File: config.mk
export PLATFORM = asap7
export DESIGN_NAME = unidade_despacho_param
export DESIGN_NICKNAME = d
export VERILOG_FILES = /design/src/rtl/despacho_pkg.sv /design/src/rtl/fila_instrucoes.sv /design/src/rtl/unidade_despacho_param.sv
export SDC_FILE = /design/constraint.sdc
export NUM_CORES = 1
export LEC_CHECK = 0
export ABC_AREA = 1
export BUFFER_PORTS_ARGS = -buffer_cell BUFx2_ASAP7_75t_R
export CAP_MARGIN = 10
export CORE_ASPECT_RATIO = 0.6
export CORE_UTILIZATION = 59
export CORNER = WC
export DETAILED_ROUTE_END_ITERATION = 8
export PLACE_DENSITY_LB_ADDON = 0.25
export SYNTH_ARGS = -nofsm -noshare
export SYNTH_HDL_FRONTEND = slang
export SYNTH_SLANG_ARGS = --single-unit
File: constraint.sdc
# times in ps, capacitances in fF
create_clock -name Clock -period 610 [get_ports Clock]
set_input_delay 122 -clock Clock [delete_from_list [all_inputs] [get_ports Clock]]
set_output_delay 122 -clock Clock [all_outputs]
set_load 5 [all_outputs]
File: src/rtl/despacho_pkg.sv
// Shared opcode/class encodings and helpers for the in-order issue unit.
package despacho_pkg;

   localparam logic [3:0] OP_LD   = 4'h4;
   localparam logic [3:0] OP_ST   = 4'h5;
   localparam logic       CLS_ALU = 1'b0;
   localparam logic       CLS_MEM = 1'b1;

   // Isolates the least-significant set bit (two's-complement trick); callers cast down.
   function automatic logic [31:0] lowest_one(input logic [31:0] vec);
      return vec & (~vec + 32'd1);
   endfunction

endpackage

File: src/rtl/fila_instrucoes.sv
// Synchronous instruction FIFO with flush priority over push/pop.
module fila_instrucoes #(
   parameter int WIDTH = 16,
   parameter int DEPTH = 4
) (
   input  logic                           clk,
   input  logic                           rst_n,
   input  logic                           push,
   input  logic                           pop,
   input  logic                           flush,
   input  logic [WIDTH-1:0]               data,
   output logic                           full,
   output logic                           empty,
   output logic [$clog2(DEPTH+1)-1:0]     count,
   output logic [WIDTH-1:0]               head
);

   localparam int AW = $clog2(DEPTH);
   localparam int CW = $clog2(DEPTH+1);

   logic [WIDTH-1:0] mem [DEPTH];
   logic [AW-1:0]    wr_ptr;
   logic [AW-1:0]    rd_ptr;
   logic             push_en;
   logic             pop_en;

   assign full    = (count == CW'(DEPTH));
   assign empty   = (count == '0);
   assign push_en = push & ~full & ~flush;
   assign pop_en  = pop & ~empty & ~flush;
   assign head    = mem[rd_ptr];

   always_ff @(posedge clk) begin
      if (push_en) mem[wr_ptr] <= data;
   end

   // DEPTH is a power of two, so pointers wrap naturally.
   always_ff @(posedge clk or negedge rst_n) begin
      if (!rst_n) begin
         wr_ptr <= '0;
         rd_ptr <= '0;
         count  <= '0;
      end else if (flush) begin
         wr_ptr <= '0;
         rd_ptr <= '0;
         count  <= '0;
      end else begin
         if (push_en) wr_ptr <= wr_ptr + AW'(1);
         if (pop_en)  rd_ptr <= rd_ptr + AW'(1);
         if (push_en && !pop_en)      count <= count + CW'(1);
         else if (pop_en && !push_en) count <= count - CW'(1);
      end
   end

endmodule

File: src/rtl/unidade_despacho_param.sv
// In-order issue unit: classifies the queue head and issues it to the lowest free station of its class.
module unidade_despacho_param
   import despacho_pkg::*;
#(
   parameter int INSTR_W = 16,
   parameter int DEPTH   = 4,
   parameter int NUM_ALU = 3,
   parameter int NUM_MEM = 2
) (
   input  logic                          Clock,
   input  logic                          Reset,
   input  logic                          Flush,
   input  logic                          Instr_Valid,
   input  logic [INSTR_W-1:0]            Instr_In,
   output logic                          Instr_Ready,
   input  logic [NUM_ALU-1:0]            Busy_ALU,
   input  logic [NUM_MEM-1:0]            Busy_MEM,
   output logic                          Disp_Valid,
   output logic [INSTR_W-1:0]            Disp_Instr,
   output logic [NUM_ALU-1:0]            Disp_Sel_ALU,
   output logic [NUM_MEM-1:0]            Disp_Sel_MEM,
   output logic [$clog2(DEPTH+1)-1:0]    Queue_Count,
   output logic                          Stall
);

   logic [INSTR_W-1:0] head;
   logic               full;
   logic               empty;
   logic               head_cls;
   logic [NUM_ALU-1:0] elig_alu;
   logic [NUM_MEM-1:0] elig_mem;
   logic [NUM_ALU-1:0] pick_alu;
   logic [NUM_MEM-1:0] pick_mem;
   logic               can_issue;
   logic               issue;

   fila_instrucoes #(.WIDTH(INSTR_W), .DEPTH(DEPTH)) fila (
      .clk   (Clock),
      .rst_n (Reset),
      .push  (Instr_Valid & Instr_Ready),
      .pop   (issue),
      .flush (Flush),
      .data  (Instr_In),
      .full  (full),
      .empty (empty),
      .count (Queue_Count),
      .head  (head)
   );

   assign Instr_Ready = ~full;

   // The registered select doubles as the pending mask covering the RS busy latency.
   always_comb begin
      head_cls  = (head[INSTR_W-1 -: 4] == OP_LD || head[INSTR_W-1 -: 4] == OP_ST) ? CLS_MEM : CLS_ALU;
      elig_alu  = ~Busy_ALU & ~Disp_Sel_ALU;
      elig_mem  = ~Busy_MEM & ~Disp_Sel_MEM;
      pick_alu  = NUM_ALU'(lowest_one(32'(elig_alu)));
      pick_mem  = NUM_MEM'(lowest_one(32'(elig_mem)));
      can_issue = (head_cls == CLS_MEM) ? |elig_mem : |elig_alu;
      Stall     = ~empty & ~can_issue;
      issue     = ~empty & ~Flush & can_issue;
   end

   always_ff @(posedge Clock or negedge Reset) begin
      if (!Reset) begin
         Disp_Valid   <= 1'b0;
         Disp_Instr   <= '0;
         Disp_Sel_ALU <= '0;
         Disp_Sel_MEM <= '0;
      end else begin
         Disp_Valid   <= issue;
         if (issue) Disp_Instr <= head;
         Disp_Sel_ALU <= (issue && head_cls == CLS_ALU) ? pick_alu : '0;
         Disp_Sel_MEM <= (issue && head_cls == CLS_MEM) ? pick_mem : '0;
      end
   end

endmodule

==> impl_metrics.tcl, run 1 <==
set metrics [dict create \
    yosys_warnings 1 \
    layout_min_cycle_time_ps 606 \
    cts_tree "done" \
    cts_hold_buf 0 \
    crit_required_ps 488 \
    rows 29 \
    register_area_sq_um 29.7 \
    cp_max_fo 7 \
    grt_pass1_wl_um 1860 \
    hold_class "input port to flip-flop" \
    synthCells 478 \
    avgSynthCellArea_sq_um 0.133 \
    place.gp.congestion 0.561 \
    wl_per_cell_um 1.82 \
    slew_headroom 0.350 \
    clk_pin_slew_ps 43 \
    final_hold_viol_count 0 \
    synth_top_area_share 0.293 \
    cp-start-kind "flip-flop" \
    timing.fmax_mhz 1650 \
    yosysUniqueCellTypes 30 \
    final-setup-viol-count 0 \
    synth_area_leaders "DFFHQNx1 29%, DFFASRHQNx1 17%, NOR2x1 11%" \
    worstMarginPinSlew_ps 208 \
    slew_violations 0 \
    ys_seq_elements 93 \
    grt_overflow_total 0 \
    port-buffer-count 51 \
    ant_nets 0 \
    via_per_inst 6.74 \
    setup_tns_ps 0 \
    fin_area_sq_um 72.0 \
    ir_drop_mv 2.68 \
    vias 4240 \
    root_buffer "BUFx4" \
    synth_common_cells "78 x NOR2x1, 69 x AO21x1, 64 x DFFHQNx1" \
    drc 0 \
    p_total_uw 743 \
    cts.sinks 93 \
    hold_ws_ps 49.9 \
    start_util 0.610 \
    first_pass_iters 4 \
    dieArea_sq_um 155 \
    worstSetupStartpoint "fila.rd_ptr[0]$_DFFE_PN0P_" \
    grt_usage 0.0928 \
    fillers 542 \
    core_sq_um 104 \
    maxCapViolations 0 \
    routed_wl_um 1150 \
    nets 591 \
    area_growth_pct 13.0 \
    grt_pass1_vias 3877 \
    htree_levels 3 \
    drive_above_1_share 0.254 \
    rsz0062_at_grt "true" \
    outcome "finished clean" \
    hpwlAfterDp_um 784 \
    antenna_cells 0 \
    rr_startpoint "fila.rd_ptr[0]$_DFFE_PN0P_" \
    io_pins 52 \
    cts.path.max_buffers 2 \
    fp.dieW_um 15.4 \
    cp-end-kind "output port" \
    power.density_nw_per_um2 10300 \
    multiInputGateArea_sq_um 28.9 \
    fin_crit_sh 0.994 \
    p_leak_nw 720 \
    ys_async_sr_fraction 0.312 \
    clk_latency_ps 96 \
    cts_buffers 9 \
    syn_area_sq_um 63.7 \
    synth_largest_area_cell "DFFHQNx1" \
    post-synth-top-count-cell "NOR2x1" \
    hp-start "Busy_ALU[0]" \
    path_class "flip-flop to output port" \
    ys_seq_area_frac 0.466 \
    drt_iter0_drc 125 \
    fin_skew_ps 7.64 \
    die_h_um 10.0 \
    placed_cell_area_sq_um 68.3 \
    critPathArrivalTime_ps 484 \
    synthFlopType "DFFHQNx1" \
    grt_max_degree 34 \
]
logic make-up (layout without fill, tap and decap cells):
group / count (synthesis) / count (layout) / share of synthesized area
flops: 93 / 93 / 0.466
buf+inv: 81 / 146 / 0.0850
xor+xnor: 2 / 2 / 0.00504
simple gates: 167 / 167 / 0.235
other cells: 1 / 29 / 0.000687
compound gates: 134 / 134 / 0.208
cells in the final DEF, fill, tap and decap left out, types with 8 or more instances in the layout:
cell,instances
AO21x1,69
OA21x2,29
OAI21x1,15
NOR2x1,72
DFFHQNx1,64
DFFASRHQNx1,29
NOR2x2,8
BUFx4,10
TIEHIx1,29
AND3x1,9
AO32x1,13
NAND2x1,63
BUFx2,66
INVx1,48
what timing repair did:
action,4_1_cts,5_1_grt
cloned,2,0
resized for setup,6,10
pin swaps,7,10
endpoints found under the setup margin,1,1
setup buffers,13,2
registers in the layout (all words and copies together), names as in the netlist:
| name | count |
|---|---|
| fila.rd_ptr | 2 |
| Disp_Sel_MEM | 2 |
| fila.count | 3 |
| Disp_Instr | 16 |
| Disp_Valid | 1 |
| Disp_Sel_ALU | 3 |
| fila.mem | 64 |
| fila.wr_ptr | 2 |
worst max-delay path, stage by stage, from the launching register on:
cell,delay (ps)
DFFASRHQNx1,113
BUFx3,46
INVx6,22
NOR2x2,23
NOR2x1,23
NOR2x1,26
NOR2x1,28
NAND3x1,19
NAND2x1,21
OA21x2,36
BUFx6f,28
final timing paths:
path,end,slack [ps],depth (start not counted)
worst min register to register,fila.mem[0][15]$_DFFE_PP_,98,2
worst max register to register,Disp_Sel_ALU[1]$_DFF_PN0_,53,12
worst min-delay path,Disp_Sel_ALU[0]$_DFF_PN0_,50,3
worst max-delay path,Stall,4,10
max in group asynchronous,Disp_Instr[10]$_DFFE_PN0P_,500,1
min in group asynchronous,Disp_Valid$_DFF_PN0_,56,1
stage by stage:
stage / std cells / util / worst slack [ps]
finish: 629 / 0.689 / 3.57
global route: 629 / 0.689 / -11.3
CTS: 628 / 0.685 / 3.18
detailed placement: 597 / 0.654 / 65.6
global placement: 597 / 0.654 / 80.9
floorplan: 506 / - / 121
cell type report:
type / count / share of cell area
sequential: 93 / 0.412
multi-input combinational: 303 / 0.402
timing repair buffer: 78 / 0.0861
inverter: 52 / 0.0336
tap: 58 / 0.0235
clock buffer: 12 / 0.0201
tie: 29 / 0.0176
clock inverter: 4 / 0.00507
power breakdown:
part | switching [mW] | total (mW) | leakage (nW) | internal [mW]
logic | 0.183 | 0.355 | 418 | 0.171
clock network | 0.0475 | 0.0842 | 30.8 | 0.0366
registers | 0.0540 | 0.304 | 271 | 0.250
metal layers:
layer  global-route usage  routed length [um]  up-vias
M3                  0.163                 493      241
M5                 0.0234                  38        0
M6                      0                   0        0
M1                      -                   -     1684
M4                 0.0293                 109       38
M2                  0.238                 505     2277
M7                      0                   0        -
Note: power is estimated with default switching activity, not from simulation.
==> run 2: changes to the inputs <==
MAX_ROUTING_LAYER = M5   (was default)
==> run 2 against run 1 <==
Against the previous run:
- critical path depth unchanged
- final area is 0.79% lower
- die area did not move
- clock skew is 0.086 ps lower
- register-to-register slack improved by 12 ps
- sequential cell count is the same
- core utilization shrank 0.54 points
- fmax about the same
- largest cell class unchanged
- first-iteration DRC count decreased by 38%
- hold slack better by 1.2 ps
==> impl_metrics.tcl, run 2 (synthesis results as in run 1) <==
set metrics [dict create \
    vias 4226 \
    hpwlAfterDp_um 783 \
    worstMarginPinSlew_ps 209 \
    via_per_inst 6.78 \
    drive_above_1_share 0.244 \
    cts_buffers 9 \
    hold_class "input port to flip-flop" \
    setup_tns_ps 0 \
    port-buffer-count 51 \
    rsz0062_at_grt "true" \
    slew_headroom 0.348 \
    grt_max_degree 40 \
    root_buffer "BUFx4" \
    final_common_cell "NOR2x1" \
    layout_common_cells "73 x NOR2x1, 69 x AO21x1, 64 x DFFHQNx1, 63 x NAND2x1, 63 x BUFx2" \
    final-setup-viol-count 0 \
    fin_skew_ps 7.55 \
    clk_latency_ps 95 \
    reg_top3 "fila.mem x64, Disp_Instr x16" \
    grt_overflow_total 0 \
    wl_per_cell_um 1.81 \
    regMostFlops "fila.mem" \
    area_growth_pct 12.1 \
    die_h_um 10.0 \
    grt_usage 0.119 \
    cts.path.max_buffers 2 \
    fin_crit_sh 0.994 \
    drt_iter0_drc 78 \
    first_pass_iters 2 \
    cts_tree "done" \
    layout_min_cycle_time_ps 606 \
    io_pins 52 \
    slew_violations 0 \
    crit_required_ps 488 \
    cp-start-kind "flip-flop" \
    p_leak_nw 711 \
    rows 29 \
    cts.sinks 93 \
    outcome "finished clean" \
    dieArea_sq_um 155 \
    grt_pass1_wl_um 1830 \
    htree_levels 3 \
    hold_ws_ps 51.1 \
    drc 0 \
    final_hold_viol_count 0 \
    ir_drop_mv 3.02 \
    grt_pass1_vias 3889 \
    ant_nets 0 \
    critPathArrivalTime_ps 484 \
    maxCapViolations 0 \
    path_class "flip-flop to output port" \
    cp_max_fo 7 \
    fp.dieW_um 15.4 \
    antenna_cells 0 \
    cp-end-kind "output port" \
    start_util 0.610 \
    clk_pin_slew_ps 43 \
    nets 585 \
    largest_register_ffs 64 \
    place.gp.congestion 0.604 \
    core_sq_um 104 \
    timing.fmax_mhz 1650 \
    power.density_nw_per_um2 10300 \
    routed_wl_um 1130 \
]
## run 2: cell types whose count changed in the layout (fill, tap and decap cells not counted), moves of 2 or more
cell    previous run  this run
BUFx2             66        63
BUFx8              3         0
BUFx10             1         3
BUFx3              6         4
## run 2: routing by layer
metal,wire (um),vias to the layer above,part of all wire,global-route usage
M7,0,-,0,-
M6,0,0,0,-
M5,27,0,0.024,0.0226
M4,100,39,0.089,0.0263
M3,501,228,0.44,0.163
M2,499,2287,0.44,0.236
M1,-,1672,-,-
## run 2: critical path: stages, from the launching register on
cell,delay (ps)
DFFASRHQNx1,107
BUFx3,44
INVx5,23
NOR2x2,23
NOR2x1,23
NOR2x1,25
NOR2x1,28
NAND3x1,22
NAND2x1,27
OA21x2,37
BUFx6f,28
## run 2: final timing paths
check                                           startpoint                        end  slack [ps]  cells past startpoint
worst min register to register    fila.mem[0][5]$_DFFE_PP_   fila.mem[0][5]$_DFFE_PP_          98                      2
max in group asynchronous                            Reset  Disp_Instr[9]$_DFFE_PN0P_         502                      1
min in group asynchronous                            Reset       Disp_Valid$_DFF_PN0_          54                      1
worst max-delay path            fila.rd_ptr[0]$_DFFE_PN0P_                      Stall           4                     10
worst min-delay path                           Busy_ALU[1]  Disp_Sel_ALU[1]$_DFF_PN0_          51                      3
worst max register to register  fila.rd_ptr[0]$_DFFE_PN0P_  Disp_Sel_ALU[1]$_DFF_PN0_          64                     12
## run 2: area by class of cell
| cell class | count | area [sq um] |
|---|---|---|
| fillers | 562 | 33.1 |
| flip-flops and latches | 93 | 29.7 |
| well taps | 58 | 1.69 |
| repair buffers | 72 | 5.76 |
| tie cells | 29 | 1.27 |
| inverters | 52 | 2.41 |
| clock buffers | 12 | 1.40 |
| multi-input cells | 303 | 28.9 |
| clock inverters | 4 | 0.350 |
## run 2: report_power, final
group          switching (mW)  internal, mW
Combinational           0.179         0.167
Clock                  0.0469        0.0356
Sequential             0.0537         0.250
Total                   0.280         0.452
## run 2: what timing repair did
item | in CTS | in global routing
gates resized for setup | 9 | 2
setup buffers | 8 | 3
pin swaps | 4 | 6
setup endpoints to repair | 1 | 1
hold buffers | 0 | 0
gates cloned | 1 | 0
## run 2: through the flow
stage	total power, mW	utilization	setup WS, ps	area, sq um	std cells
after detailed placement	0.633	0.653	53.5	68.2	595
after global placement	0.628	0.653	66.2	68.2	595
final	0.733	0.684	3.90	71.4	623
after CTS	0.728	0.681	0.842	71.1	620
after floorplan	0.594	-	121	64.9	506
after global routing	0.757	0.684	-14.1	71.4	623
==> run 3: changes to the inputs <==
ABC_AREA = default   (was 1)
==> run 3 against run 2 <==
Against the previous run:
- clock-buffer cell count down 1
- critical path type unchanged
- routed wire length up 2.7%
- critical path depth down 3
- sequential share of layout area up 0.051 points
- non-clock buffer count unchanged
- first-iteration DRC count up 88%
- fmax about the same
==> impl_metrics.tcl, run 3 <==
set metrics [dict create \
    outcome "finished clean" \
    final-setup-viol-count 0 \
    ant_nets 0 \
    fin_skew_ps 6.45 \
    synth_top_area_share 0.294 \
    cts_tree "done" \
    fillers 562 \
    port-buffer-count 51 \
    hold_class "input port to flip-flop" \
    crit_required_ps 488 \
    critPathArrivalTime_ps 485 \
    nets 585 \
    syn_area_sq_um 63.4 \
    core_sq_um 104 \
    ys_seq_area_frac 0.468 \
    synth_xor_xnor_area_share 0.00253 \
    slew_headroom 0.295 \
    grt_usage 0.125 \
    die_h_um 10.0 \
    ys_seq_elements 93 \
    yosysUniqueCellTypes 31 \
    maxCapViolations 0 \
    grt_pass1_wl_um 1890 \
    cp_max_fo 5 \
    synth_area_leaders "DFFHQNx1 29%, DFFASRHQNx1 17%, AO21x1 11%" \
    cts.path.max_buffers 2 \
    cts_buffers 9 \
    cp-end-kind "output port" \
    start_util 0.607 \
    timing.fmax_mhz 1650 \
    hpwlAfterDp_um 832 \
    drt_iter0_drc 147 \
    endpoint "Stall" \
    synthAdderAreaFrac 0 \
    grt_pass1_vias 4107 \
    clk_latency_ps 96 \
    clk_pin_slew_ps 42 \
    rsz0062_at_grt "true" \
    regMostFlops "fila.mem" \
    power.density_nw_per_um2 8770 \
    layout_min_cycle_time_ps 607 \
    fin_crit_sh 0.994 \
    synthCells 479 \
    ys_async_sr_fraction 0.312 \
    synth_common_cells "80 x AO21x1, 68 x NOR2x1, 64 x DFFHQNx1" \
    synth_largest_area_cell "DFFHQNx1" \
    p_leak_nw 755 \
    area_growth_pct 12.4 \
    synth-compound-area-share 0.235 \
    post-synth-top-count-cell "AO21x1" \
    slew_violations 0 \
    synth_comb_area_leader "compound AO/OA/AOI/OAI gates" \
    regToRegSetupSlack_ps 106 \
    placed_cell_area_sq_um 68.7 \
    grt_max_degree 38 \
    ff2ff_path_depth 8 \
    yosys.area_share.simple 0.214 \
    final_common_cell "AO21x1" \
    fin_area_sq_um 71.3 \
    layout_common_cells "80 x AO21x1, 68 x NOR2x1, 64 x BUFx2, 64 x DFFHQNx1, 54 x INVx1" \
    avgSynthCellArea_sq_um 0.132 \
    vias 4344 \
    cp-start-kind "flip-flop" \
    path_class "flip-flop to output port" \
    fp.dieW_um 15.4 \
    rows 29 \
    reg_top3 "fila.mem x64, Disp_Instr x16" \
    via_per_inst 6.97 \
    rr_startpoint "fila.rd_ptr[0]$_DFFE_PN0P_" \
    first_pass_iters 3 \
    io_pins 52 \
    cts_hold_buf 0 \
    drc 0 \
    yosys_warnings 1 \
    drive_above_1_share 0.274 \
    htree_levels 3 \
    routed_wl_um 1160 \
    synthFlopType "DFFHQNx1" \
    worstSetupStartpoint "fila.rd_ptr[1]$_DFFE_PN0P_" \
    largest_register_ffs 64 \
    dieArea_sq_um 154 \
    ir_drop_mv 2.40 \
    worstMarginPinSlew_ps 226 \
    place.gp.congestion 0.576 \
    wl_per_cell_um 1.86 \
    grt_overflow_total 0 \
    root_buffer "BUFx4" \
    reg2reg_to "Disp_Instr[6]$_DFFE_PN0P_" \
    antenna_cells 0 \
    final_hold_viol_count 0 \
    cts.sinks 93 \
    setup_tns_ps 0 \
]
run 3: changes by cell type in the layout (fill, tap and decap cells not counted), sizes merged, moves of 11 or more:
cell	previous run	this run
OR2	0	16
NOR2	80	69
OR3	2	21
NAND2	64	24
AO21	69	80
OA211	0	20
AO32	13	0
OA21	29	17
run 3: critical path: stages, from the launching register on:
cell and delay [ps]:
DFFASRHQNx1 113, BUFx6f 42, OA211x2 63, OR3x1 51, OR2x2 38, AO21x1 32
INVx1 14, BUFx3 34
run 3: per-stage QoR:
| step | util | hold WS [ps] | worst slack (ps) | instances | power, mW |
|---|---|---|---|---|---|
| 4_1_cts | 0.678 | 47.2 | 5.21 | 618 | 0.622 |
| 3_5_place_dp | 0.658 | 86.4 | 75.4 | 600 | 0.537 |
| 2_1_floorplan | - | 80.9 | 95.4 | 507 | 0.496 |
| 5_1_grt | 0.683 | 44.4 | -9.99 | 623 | 0.647 |
| 6_report | 0.683 | 49.8 | 3.47 | 623 | 0.625 |
| 3_3_place_gp | 0.658 | 85.1 | 80.3 | 600 | 0.532 |
run 3: how the worst min path moves through the flow:
stage	from	to	depth (start not counted)
floorplan	Disp_Instr[13]$_DFFE_PN0P_	Disp_Instr[13]$_DFFE_PN0P_	1
global placement	Disp_Instr[13]$_DFFE_PN0P_	Disp_Instr[13]$_DFFE_PN0P_	1
detailed placement	Disp_Instr[13]$_DFFE_PN0P_	Disp_Instr[13]$_DFFE_PN0P_	1
CTS	Busy_MEM[1]	Disp_Sel_MEM[1]$_DFF_PN0_	3
global route	Busy_MEM[1]	Disp_Sel_MEM[1]$_DFF_PN0_	3
finish	Busy_MEM[1]	Disp_Sel_MEM[1]$_DFF_PN0_	3
run 3: where the power goes:
| group | internal (mW) | switching (mW) |
|---|---|---|
| sequential | 0.228 | 0.0361 |
| clock | 0.0381 | 0.0485 |
| combinational | 0.136 | 0.138 |
| total | 0.402 | 0.223 |
run 3: logic make-up (layout without fill, tap and decap cells):
kind of cell / after synthesis / after routing
simple gates: 153 / 153
compound gates: 145 / 145
flops: 93 / 93
buf+inv: 86 / 144
other cells: 1 / 29
xor+xnor: 1 / 1
run 3: cell type report:
type | instances | area, sq um | area share
clock inverters | 5 | 0.408 | 0.00573
multi-input cells | 299 | 28.6 | 0.402
flip-flops and latches | 93 | 29.7 | 0.416
well taps | 58 | 1.69 | 0.0237
repair buffers | 72 | 5.64 | 0.0791
inverters | 56 | 2.57 | 0.0360
clock buffers | 11 | 1.43 | 0.0200
tie cells | 29 | 1.27 | 0.0178
run 3: timing repair:
item                       CTS  global route
setup endpoints to repair    1             1
pin swaps                    1             4
setup buffers                2             5
resized for setup            3             5
run 3: metal layers:
layer | wire [um] | part of all wire | up-vias | track usage
M7 | 0 | 0 | - | -
M4 | 129 | 0.11 | 42 | 0.0323
M3 | 536 | 0.46 | 260 | 0.178
M6 | 0 | 0 | 0 | -
M1 | - | - | 1710 | -
M2 | 458 | 0.40 | 2332 | 0.233
M5 | 35 | 0.030 | 0 | 0.0286
